===== src/rtl/detect_seq_pkg.sv =====
// Shared types and default constants for the serial run-detect sequencer.
//   state_e       : sequencer FSM states (idle, shifting bits out, reporting result)
//   DefWordW      : default word width
//   DefRunLen     : default run length that counts as a hit
package detect_seq_pkg;

    typedef enum logic [1:0] {
        StIdle   = 2'd0,
        StShift  = 2'd1,
        StReport = 2'd2
    } state_e;

    localparam int unsigned DefWordW  = 16;
    localparam int unsigned DefRunLen = 3;

endpackage


===== src/rtl/run_detector.sv =====
// Serial run detector: tracks the length of the current run of identical bits.
// Ports:
//   clk, reset : clock and synchronous active-high reset
//   start      : x is the first bit of a new word (history is discarded)
//   en         : x is valid this cycle; state advances only when set
//   x          : serial input bit
//   hit        : updated run length has reached RUN_LEN (combinational)
//   run_len    : registered run length (saturates at RUN_LEN)
module run_detector
    import detect_seq_pkg::*;
#(
    parameter int unsigned RUN_LEN = DefRunLen,
    localparam int unsigned RlW    = $clog2(RUN_LEN + 1)
) (
    input  logic           clk,
    input  logic           reset,
    input  logic           start,
    input  logic           en,
    input  logic           x,
    output logic           hit,
    output logic [RlW-1:0] run_len
);

    logic [RlW-1:0] run_q, run_d, run_upd;
    logic           prev_q, prev_d;

    always_comb begin
        run_upd = RlW'(1);
        if (!start && (x == prev_q)) begin
            run_upd = (run_q >= RlW'(RUN_LEN)) ? run_q : RlW'(run_q + 1'b1);
        end
        hit    = en && (run_upd >= RlW'(RUN_LEN));
        run_d  = en ? run_upd : run_q;
        prev_d = en ? x : prev_q;
    end

    always_ff @(posedge clk) begin
        if (reset) begin
            run_q  <= '0;
            prev_q <= 1'b0;
        end else begin
            run_q  <= run_d;
            prev_q <= prev_d;
        end
    end

    assign run_len = run_q;

endmodule


===== src/rtl/detect_seq_ctrl.sv =====
// Parallel-to-serial sequencer around run_detector. Accepts a word on the
// in_* handshake, shifts it MSB-first into the detector one bit per clock,
// counts hits and returns the count on the out_* handshake.
// Ports:
//   clk, reset            : clock, synchronous active-high reset
//   in_valid/in_ready     : input word handshake, in_word is the word (MSB first)
//   ser_x, ser_hit        : bit presented to detector and its hit flag
//   busy                  : high while shifting or reporting
//   out_valid/out_ready   : result handshake, out_count is the hit count
//   out_first_idx         : index of first hit, WORD_W if none
//                           (only with DETECT_SEQ_FIRST_IDX_EN defined)
module detect_seq_ctrl
    import detect_seq_pkg::*;
#(
    parameter int unsigned WORD_W  = DefWordW,
    parameter int unsigned RUN_LEN = DefRunLen,
    parameter int unsigned CNT_W   = 5
) (
    input  logic              clk,
    input  logic              reset,
    input  logic              in_valid,
    output logic              in_ready,
    input  logic [WORD_W-1:0] in_word,
    output logic              ser_x,
    output logic              ser_hit,
    output logic              busy,
    output logic              out_valid,
    input  logic              out_ready,
`ifdef DETECT_SEQ_FIRST_IDX_EN
    output logic [CNT_W-1:0]  out_first_idx,
`endif
    output logic [CNT_W-1:0]  out_count
);

    localparam int unsigned RlW = $clog2(RUN_LEN + 1);

    state_e              state_q, state_d;
    logic [WORD_W-1:0]   shreg_q, shreg_d;
    logic [CNT_W-1:0]    idx_q, idx_d;
    logic [CNT_W-1:0]    count_q, count_d;
    logic                shifting;
    logic                det_hit;
    logic [RlW-1:0]      det_run_len;

    assign shifting = (state_q == StShift);

    run_detector #(
        .RUN_LEN (RUN_LEN)
    ) u_run_detector (
        .clk     (clk),
        .reset   (reset),
        .start   (idx_q == '0),
        .en      (shifting),
        .x       (shreg_q[WORD_W-1]),
        .hit     (det_hit),
        .run_len (det_run_len)
    );

    // State register
    always_ff @(posedge clk) begin
        if (reset) begin
            state_q <= StIdle;
            shreg_q <= '0;
            idx_q   <= '0;
            count_q <= '0;
        end else begin
            state_q <= state_d;
            shreg_q <= shreg_d;
            idx_q   <= idx_d;
            count_q <= count_d;
        end
    end

    // Next-state and datapath
    always_comb begin
        state_d = state_q;
        shreg_d = shreg_q;
        idx_d   = idx_q;
        count_d = count_q;
        unique case (state_q)
            StIdle: begin
                if (in_valid) begin
                    shreg_d = in_word;
                    idx_d   = '0;
                    count_d = '0;
                    state_d = StShift;
                end
            end
            StShift: begin
                shreg_d = {shreg_q[WORD_W-2:0], 1'b0};
                idx_d   = CNT_W'(idx_q + 1'b1);
                if (det_hit) count_d = CNT_W'(count_q + 1'b1);
                if (idx_q == CNT_W'(WORD_W - 1)) begin
                    idx_d   = '0;
                    state_d = StReport;
                end
            end
            StReport: begin
                if (out_ready) state_d = StIdle;
            end
            default: state_d = StIdle;
        endcase
    end

    // Outputs
    always_comb begin
        in_ready  = (state_q == StIdle);
        busy      = (state_q != StIdle);
        out_valid = (state_q == StReport);
        out_count = out_valid ? count_q : '0;
        ser_x     = shifting ? shreg_q[WORD_W-1] : 1'b0;
        ser_hit   = det_hit;
    end

`ifdef DETECT_SEQ_FIRST_IDX_EN
    logic [CNT_W-1:0] first_q, first_d;

    always_ff @(posedge clk) begin
        if (reset) first_q <= '0;
        else       first_q <= first_d;
    end

    // WORD_W is never a valid bit index, so it doubles as "no hit yet".
    always_comb begin
        first_d = first_q;
        if (state_q == StIdle && in_valid) begin
            first_d = CNT_W'(WORD_W);
        end else if (shifting && det_hit && first_q == CNT_W'(WORD_W)) begin
            first_d = idx_q;
        end
    end

    assign out_first_idx = out_valid ? first_q : '0;
`endif

    logic unused_run_len;
    assign unused_run_len = ^det_run_len;

endmodule


===== config.mk =====
export PLATFORM = ihp-sg13g2
export DESIGN_NAME = detect_seq_ctrl
export DESIGN_NICKNAME = d
export VERILOG_FILES = /design/src/rtl/detect_seq_pkg.sv /design/src/rtl/run_detector.sv /design/src/rtl/detect_seq_ctrl.sv
export SDC_FILE = /design/constraint.sdc
export NUM_CORES = 1
export LEC_CHECK = 0
export ABC_AREA = 1
export BUFFER_PORTS_ARGS = -buffer_cell sg13g2_buf_2
export CAP_MARGIN = 20
export CELL_PAD_IN_SITES_DETAIL_PLACEMENT = 1
export CELL_PAD_IN_SITES_GLOBAL_PLACEMENT = 2
export CORE_MARGIN = 20
export CORE_UTILIZATION = 39
export CTS_BUF_LIST = sg13g2_buf_8
export DETAILED_ROUTE_END_ITERATION = 16
export PLACE_DENSITY_LB_ADDON = 0.15
export SYNTH_ARGS = -nofsm -noshare
export SYNTH_HDL_FRONTEND = slang
export SYNTH_SLANG_ARGS = --single-unit

===== constraint.sdc =====
create_clock -name clk -period 2.6 [get_ports clk]
set_clock_uncertainty 0.15 [all_clocks]
set_input_delay 0.13 -clock clk [delete_from_list [all_inputs] [get_ports clk]]
set_output_delay 0.13 -clock clk [all_outputs]
set_load 0.005 [all_outputs]

==> flow_summary.toml, run 1 <==
[clock_tree]
htreeDepth = 3
cts_tree = "done"
clkLatencyLatePin_ns = 0.17
cts_root_buffer = "buf_8"
cts_sinks = 31
clk_pin_slew_ns = 0.02
cts_setup_buffers = 0
clock_path_buffers = 2
cts_inserted_buffers = 9

[yosys]
syn-cell-area_mm2 = 0.002943
ys_top_cells_by_area = "dfrbpq_1 52%, a21oi_1 13%, o21ai_1 5.9%"
synth_cells = 201
synth_most_common_cell = "a21oi_1"
ys_top_cells_by_count = "42 x a21oi_1, 31 x dfrbpq_1, 21 x nand2_1"
ys_seq_area_share_pct = 51.60
syn_area_per_cell_um2 = 14.64
yosysWarnings = 1
synth_cell_types = 21
synthFlopType = "dfrbpq_1"
ys_ff_latch = 31
yosys.area.top_type = "dfrbpq_1"
synth_top_area_share_pct = 51.60

[placement]
dpl.hpwl_um = 4263
place.gp.congestion = 0.4832
io_buffer_count = 29
place_ws_ns = 1.249
dpl.cell_count = 264

[floorplan]
initial_core_util_pct = 40.96
io_pins = 30
die_area_mm2 = 0.01609
taps = 0
die_h_um = 126.9
rows = 22
core_mm2 = 0.007185
die_x_um = 126.9

[drt]
dr_total_vias = 1436
wl_per_cell_um = 20.17
antenna_left = 0
dr.pass1.iters = 4
vias_per_cell = 5.222
finalWirelength_um = 5548
drtIter0Drc = 50
route.detailed.drc = 0

[final_layout]
drive_above_1_share_pct = 15.27
diodes = 0
num-fill-cells = 537
nNetsFinal = 296
finalNonFillerCells = 275
area_delta_synth_final_pct = 25.09
register_area_mm2 = 0.001519
multi_input_area_mm2 = 0.001239

[timing]
fanout_violations = 0
worst_pin_slew_ns = 0.2779
finalCriticalPeriod_ns = 1.406
setup_slack_ns = 1.194
hold_viol = 0
timing.setup.tns_ns = 0
drv_slew = 0
rsz0062_at_grt = "false"
maxSlewHeadroom_pct = 88.92
period_share_pct = 54.07
fmax_ghz = 0.7113
hold_slack_ns = 0.01867
setup_viol = 0

[min_path]
hold_depth = 3
hp-class = "in -> reg"

[critical_path]
cp.required_ns = 2.49
cp_max_fo = 8
cp.arrival_ns = 1.30
endpoint_kind = "flop"
r2r_cells = 8
path_class = "in -> reg"
startpoint_type = "primary input"

[grt]
grt_pass1_vias = 1547
grt.busiest_layer = "Metal2"
grt-ovfl-total = 0
metal2_usage_pct = 13.32
metal3_usage_pct = 7.942
grt_antenna_before_repair = 0
grt_use_metal4_pct = 0
grt_pass1_wl_um = 9043
grt.total_usage_pct = 5.147
grt_start_max_net_pins = 9

[power_and_ir_drop]
total_power_mw = 1.265
p_leak_nw = 207.1
cellPowerDensity_mw_per_mm2 = 343.7
max-vdd-ir-drop_mv = 3.339

[outcome]
outcome = "complete, no violations"

[run]
drv_cap = 0
-- final timing paths --
| kind | from | to | slack (ns) |
|---|---|---|---|
| hold reg to reg | count_q[4] | count_q[4] | 0.15 |
| setup reg to reg | state_q[1] | shreg_q[6] | 1.27 |
| hold / removal | in_word[0] | shreg_q[0] | 0.02 |
| setup / recovery | reset | shreg_q[5] | 1.19 |
-- cells by family after synthesis --
family                    after synthesis  share of synthesized area, %
buffers and inverters                  28                         6.042
AOI/OAI and AO/OA                      64                         20.22
other                                   1                        0.2466
DFF                                    31                         51.60
and+or+nand+nor                        76                         21.39
xor gates and xnor gates                1                        0.4932
-- layout make-up --
class	count	share of cell area, %
clock inverters	1	0.1479
tie cells	31	6.111
flip-flops and latches	31	41.25
clock buffers	9	5.766
multi-input cells	141	33.66
inverters	18	2.711
repair buffers	44	10.35
-- stage by stage --
stage / utilization (%) / cell area (um^2)
floorplan: - / 3161
global placement: 47.98 / 3447
detailed placement: 47.98 / 3447
CTS: 51.24 / 3681
global route: 51.24 / 3681
finish: 51.24 / 3681
-- registers in the layout (all words and copies together) (netlist names) --
| register | count |
|---|---|
| count_q | 5 |
| state_q | 2 |
| idx_q | 5 |
| u_run_detector.run_len | 2 |
| u_run_detector.prev_q | 1 |
| shreg_q | 16 |
-- worst max-delay path, cell delays in order --
cell and delay (ns):
dlygate4sd3_1 0.36, buf_2 0.10, inv_1 0.13, buf_1 0.21, buf_1 0.21, o21ai_1 0.09, a21oi_1 0.08
-- what timing repair did --
| item | CTS | global route |
|---|---|---|
| endpoints found under the hold margin | 3 | 0 |
| hold buffers | 1 | 0 |
| gates resized for setup | 0 | 0 |
-- layout by cell type (no fill, tap or decap), types with 2 or more instances in the layout --
cell,count
a21oi_1,42
buf_1,14
buf_2,29
buf_8,9
dfrbpq_1,31
inv_1,18
nand2_1,21
nand2_2,2
nand3_1,7
nor2_1,18
nor2b_1,17
nor3_1,8
o21ai_1,19
tiehi,31
-- routing by layer --
metal,vias up,wire [um],part of all wire [%]
Metal2,607,3030,55
Metal3,14,2474,45
Metal5,-,0,0
Metal1,815,-,-
Metal4,0,43,0.78
-- power by group --
| part | total (mW) | internal, mW | switching (mW) |
|---|---|---|---|
| clock | 0.389 | 0.254 | 0.135 |
| combinational | 0.155 | 0.0628 | 0.0922 |
| sequential | 0.721 | 0.705 | 0.0166 |
Power figures use the tool's default switching activity.
==> run 2, diff against run 1 <==
--- a/config.mk
+++ b/config.mk
@@ -5,13 +5,13 @@
 export SDC_FILE = /design/constraint.sdc
 export NUM_CORES = 1
 export LEC_CHECK = 0
-export ABC_AREA = 1
+export ABC_AREA = 0
 export BUFFER_PORTS_ARGS = -buffer_cell sg13g2_buf_2
 export CAP_MARGIN = 20
 export CELL_PAD_IN_SITES_DETAIL_PLACEMENT = 1
 export CELL_PAD_IN_SITES_GLOBAL_PLACEMENT = 2
 export CORE_MARGIN = 20
-export CORE_UTILIZATION = 39
+export CORE_UTILIZATION = 38
 export CTS_BUF_LIST = sg13g2_buf_8
 export DETAILED_ROUTE_END_ITERATION = 16
 export PLACE_DENSITY_LB_ADDON = 0.15
==> constraint.sdc (replaced) <==
create_clock -name clk -period 1.3 [get_ports clk]
set_clock_uncertainty 0.15 [all_clocks]
set_input_delay 0.065 -clock clk [delete_from_list [all_inputs] [get_ports clk]]
set_output_delay 0.065 -clock clk [all_outputs]
set_load 0.005 [all_outputs]
==> flow_summary.toml, run 2 <==
[outcome]
outcome = "complete, no violations"

[final_layout]
largest_reg_flops = 16
top_register = "shreg_q"
reg_top3 = "shreg_q: 16 flops, count_q: 5 flops, idx_q: 5 flops"
area_delta_synth_final_pct = 24.39
finalNonFillerCells = 273
drive_above_1_share_pct = 18.32
layout_common_cells = "40 x nor2_1, 34 x buf_2, 31 x tiehi"
diodes = 0
final_area_mm2 = 0.003886
nNetsFinal = 294
layout_commonest_cell = "nor2_1"

[floorplan]
core_mm2 = 0.007845
die_h_um = 130.7
io_pins = 30
initial_core_util_pct = 39.82
die_area_mm2 = 0.01708
taps = 0
die_x_um = 130.7
rows = 23

[yosys]
ys_ff_latch = 31
synth_cell_types = 29
syn-cell-area_mm2 = 0.003124
ys_seq_area_share_pct = 48.61
yosysWarnings = 1
ys_top_cells_by_count = "40 x nor2_1, 31 x dfrbpq_1, 22 x nor3_1"
synthFlopType = "dfrbpq_1"
yosys.area.top_type = "dfrbpq_1"
syn_area_per_cell_um2 = 16.19
synth_most_common_cell = "nor2_1"
ys_top_cells_by_area = "dfrbpq_1 49%, nor2_1 9.3%, mux2_1 8.7%"
synth_cells = 193
synth_top_area_share_pct = 48.61

[critical_path]
critPathSlowestCell = "dfrbpq_1"
cp_max_fo = 8
path_class = "reg -> reg"
endpoint_kind = "flop"
cp.arrival_ns = 1.07
r2r_start = "state_q[0]"
critical-path-top-delay-family = "simple AND/OR/NAND/NOR gates"
slowest_delay_ns = 0.23
path_buf_inv = 1
cp.required_ns = 1.18
startpoint_type = "flop"
crit_path_start = "state_q[0]"
path_cells = "nand2b_1 > buf_1 > mux2_1 > nor2_1 > nor3_1"

[drt]
vias_per_cell = 5.549
route.detailed.drc = 0
wl_per_cell_um = 22.50
finalWirelength_um = 6143
drtIter0Drc = 45
antenna_left = 0
dr_total_vias = 1515
dr.pass1.iters = 4

[run]
drv_cap = 0

[timing]
drv_slew = 0
finalCriticalPeriod_ns = 1.191
setup_viol = 0
period_share_pct = 91.58
fmax_ghz = 0.8399
timing.setup.tns_ns = 0
fanout_violations = 0
rsz0062_at_grt = "false"
hold_viol = 0
worst_pin_slew_ns = 0.1994
maxSlewHeadroom_pct = 92.05

[min_path]
hold_path_startpoint = "in_word[11]"
hp-class = "in -> reg"

[clock_tree]
cts_root_buffer = "buf_8"
cts_setup_buffers = 0
cts_sinks = 31
clk_pin_slew_ns = 0.02
htreeDepth = 3
clock_path_buffers = 2
cts_inserted_buffers = 9
cts_tree = "done"
clkLatencyLatePin_ns = 0.17

[grt]
grt_antenna_before_repair = 0
grt_pass1_wl_um = 10290
grt.total_usage_pct = 5.386
grt_start_max_net_pins = 9
grt-ovfl-total = 0
grt_pass1_vias = 1685

[placement]
dpl.cell_count = 261
io_buffer_count = 29
place.gp.congestion = 0.5258
dpl.hpwl_um = 4768
place_area_mm2 = 0.003625

[power_and_ir_drop]
max-vdd-ir-drop_mv = 5.062
total_power_mw = 2.350
cellPowerDensity_mw_per_mm2 = 604.6
p_leak_nw = 240.3
[run 2: cell count changes after synthesis, moves of 9 or more]
cell     change
a21oi_1     -31
nor2_1      +22
nor2b_1     -16
mux2_1      +15
nand2_1     -14
nor3_1      +14
inv_1       -11
o21ai_1      -9
[run 2: through the flow]
step | setup WS, ns | util (%) | hold slack, ns
after floorplan | 0.2085 | - | 0.05017
after global placement | 0.1441 | 46.21 | 0.1295
after detailed placement | 0.08498 | 46.21 | 0.1415
after CTS | 0.02141 | 49.40 | 0.02580
after global routing | 0.007533 | 49.54 | 0.03745
final | 0.1094 | 49.54 | 0.03177
[run 2: metal layers]
layer | wire (um) | global-route usage, % | vias to the layer above
Metal5 | 0 | 0 | -
Metal4 | 116 | 0 | 0
Metal3 | 2775 | 8.381 | 22
Metal2 | 3252 | 13.85 | 677
Metal1 | - | - | 816
[run 2: area by class of cell]
class,instances,area [um^2]
inverter,6,32.66
fill,567,3959
timing repair buffer,50,442.7
tie,31,225.0
clock buffer,9,212.3
multi-input combinational,145,1444
sequential,31,1524
clock inverter,1,5.443
[run 2: kinds of logic after synthesis]
group	Yosys count	share of synthesized area, %
buf+inv	16	4.936
flops	31	48.61
compound gates	28	8.763
other cells	1	0.2323
mux	15	8.711
simple gates	100	27.82
xor+xnor	2	0.9292
[run 2: worst reg2reg max path, delay by kind of cell (launching register included)]
family,cells,stage delay (ns)
AND/OR/NAND/NOR,3,0.28
flip-flops,1,0.23
buffers and inverters,1,0.21
multiplexers,1,0.17
[run 2: what timing repair did]
| action | in CTS | in global routing |
|---|---|---|
| hold buffers | 2 | 0 |
| resized for setup | 0 | 6 |
| setup endpoints to repair | 0 | 7 |
| hold endpoints to repair | 3 | 0 |
[run 2: where the power goes]
group          internal (mW)  switching (mW)
logic                 0.0952          0.0963
registers               1.35          0.0236
clock network          0.509           0.272
total                   1.96           0.392
[run 2: worst paths after layout]
check	end	slack, ns	depth (start not counted)
worst max-delay path	shreg_q[12]	0.11	5
worst min register to register	u_run_detector.run_len[0]	0.15	1
worst max register to register	shreg_q[12]	0.11	5
worst min-delay path	shreg_q[11]	0.03	4
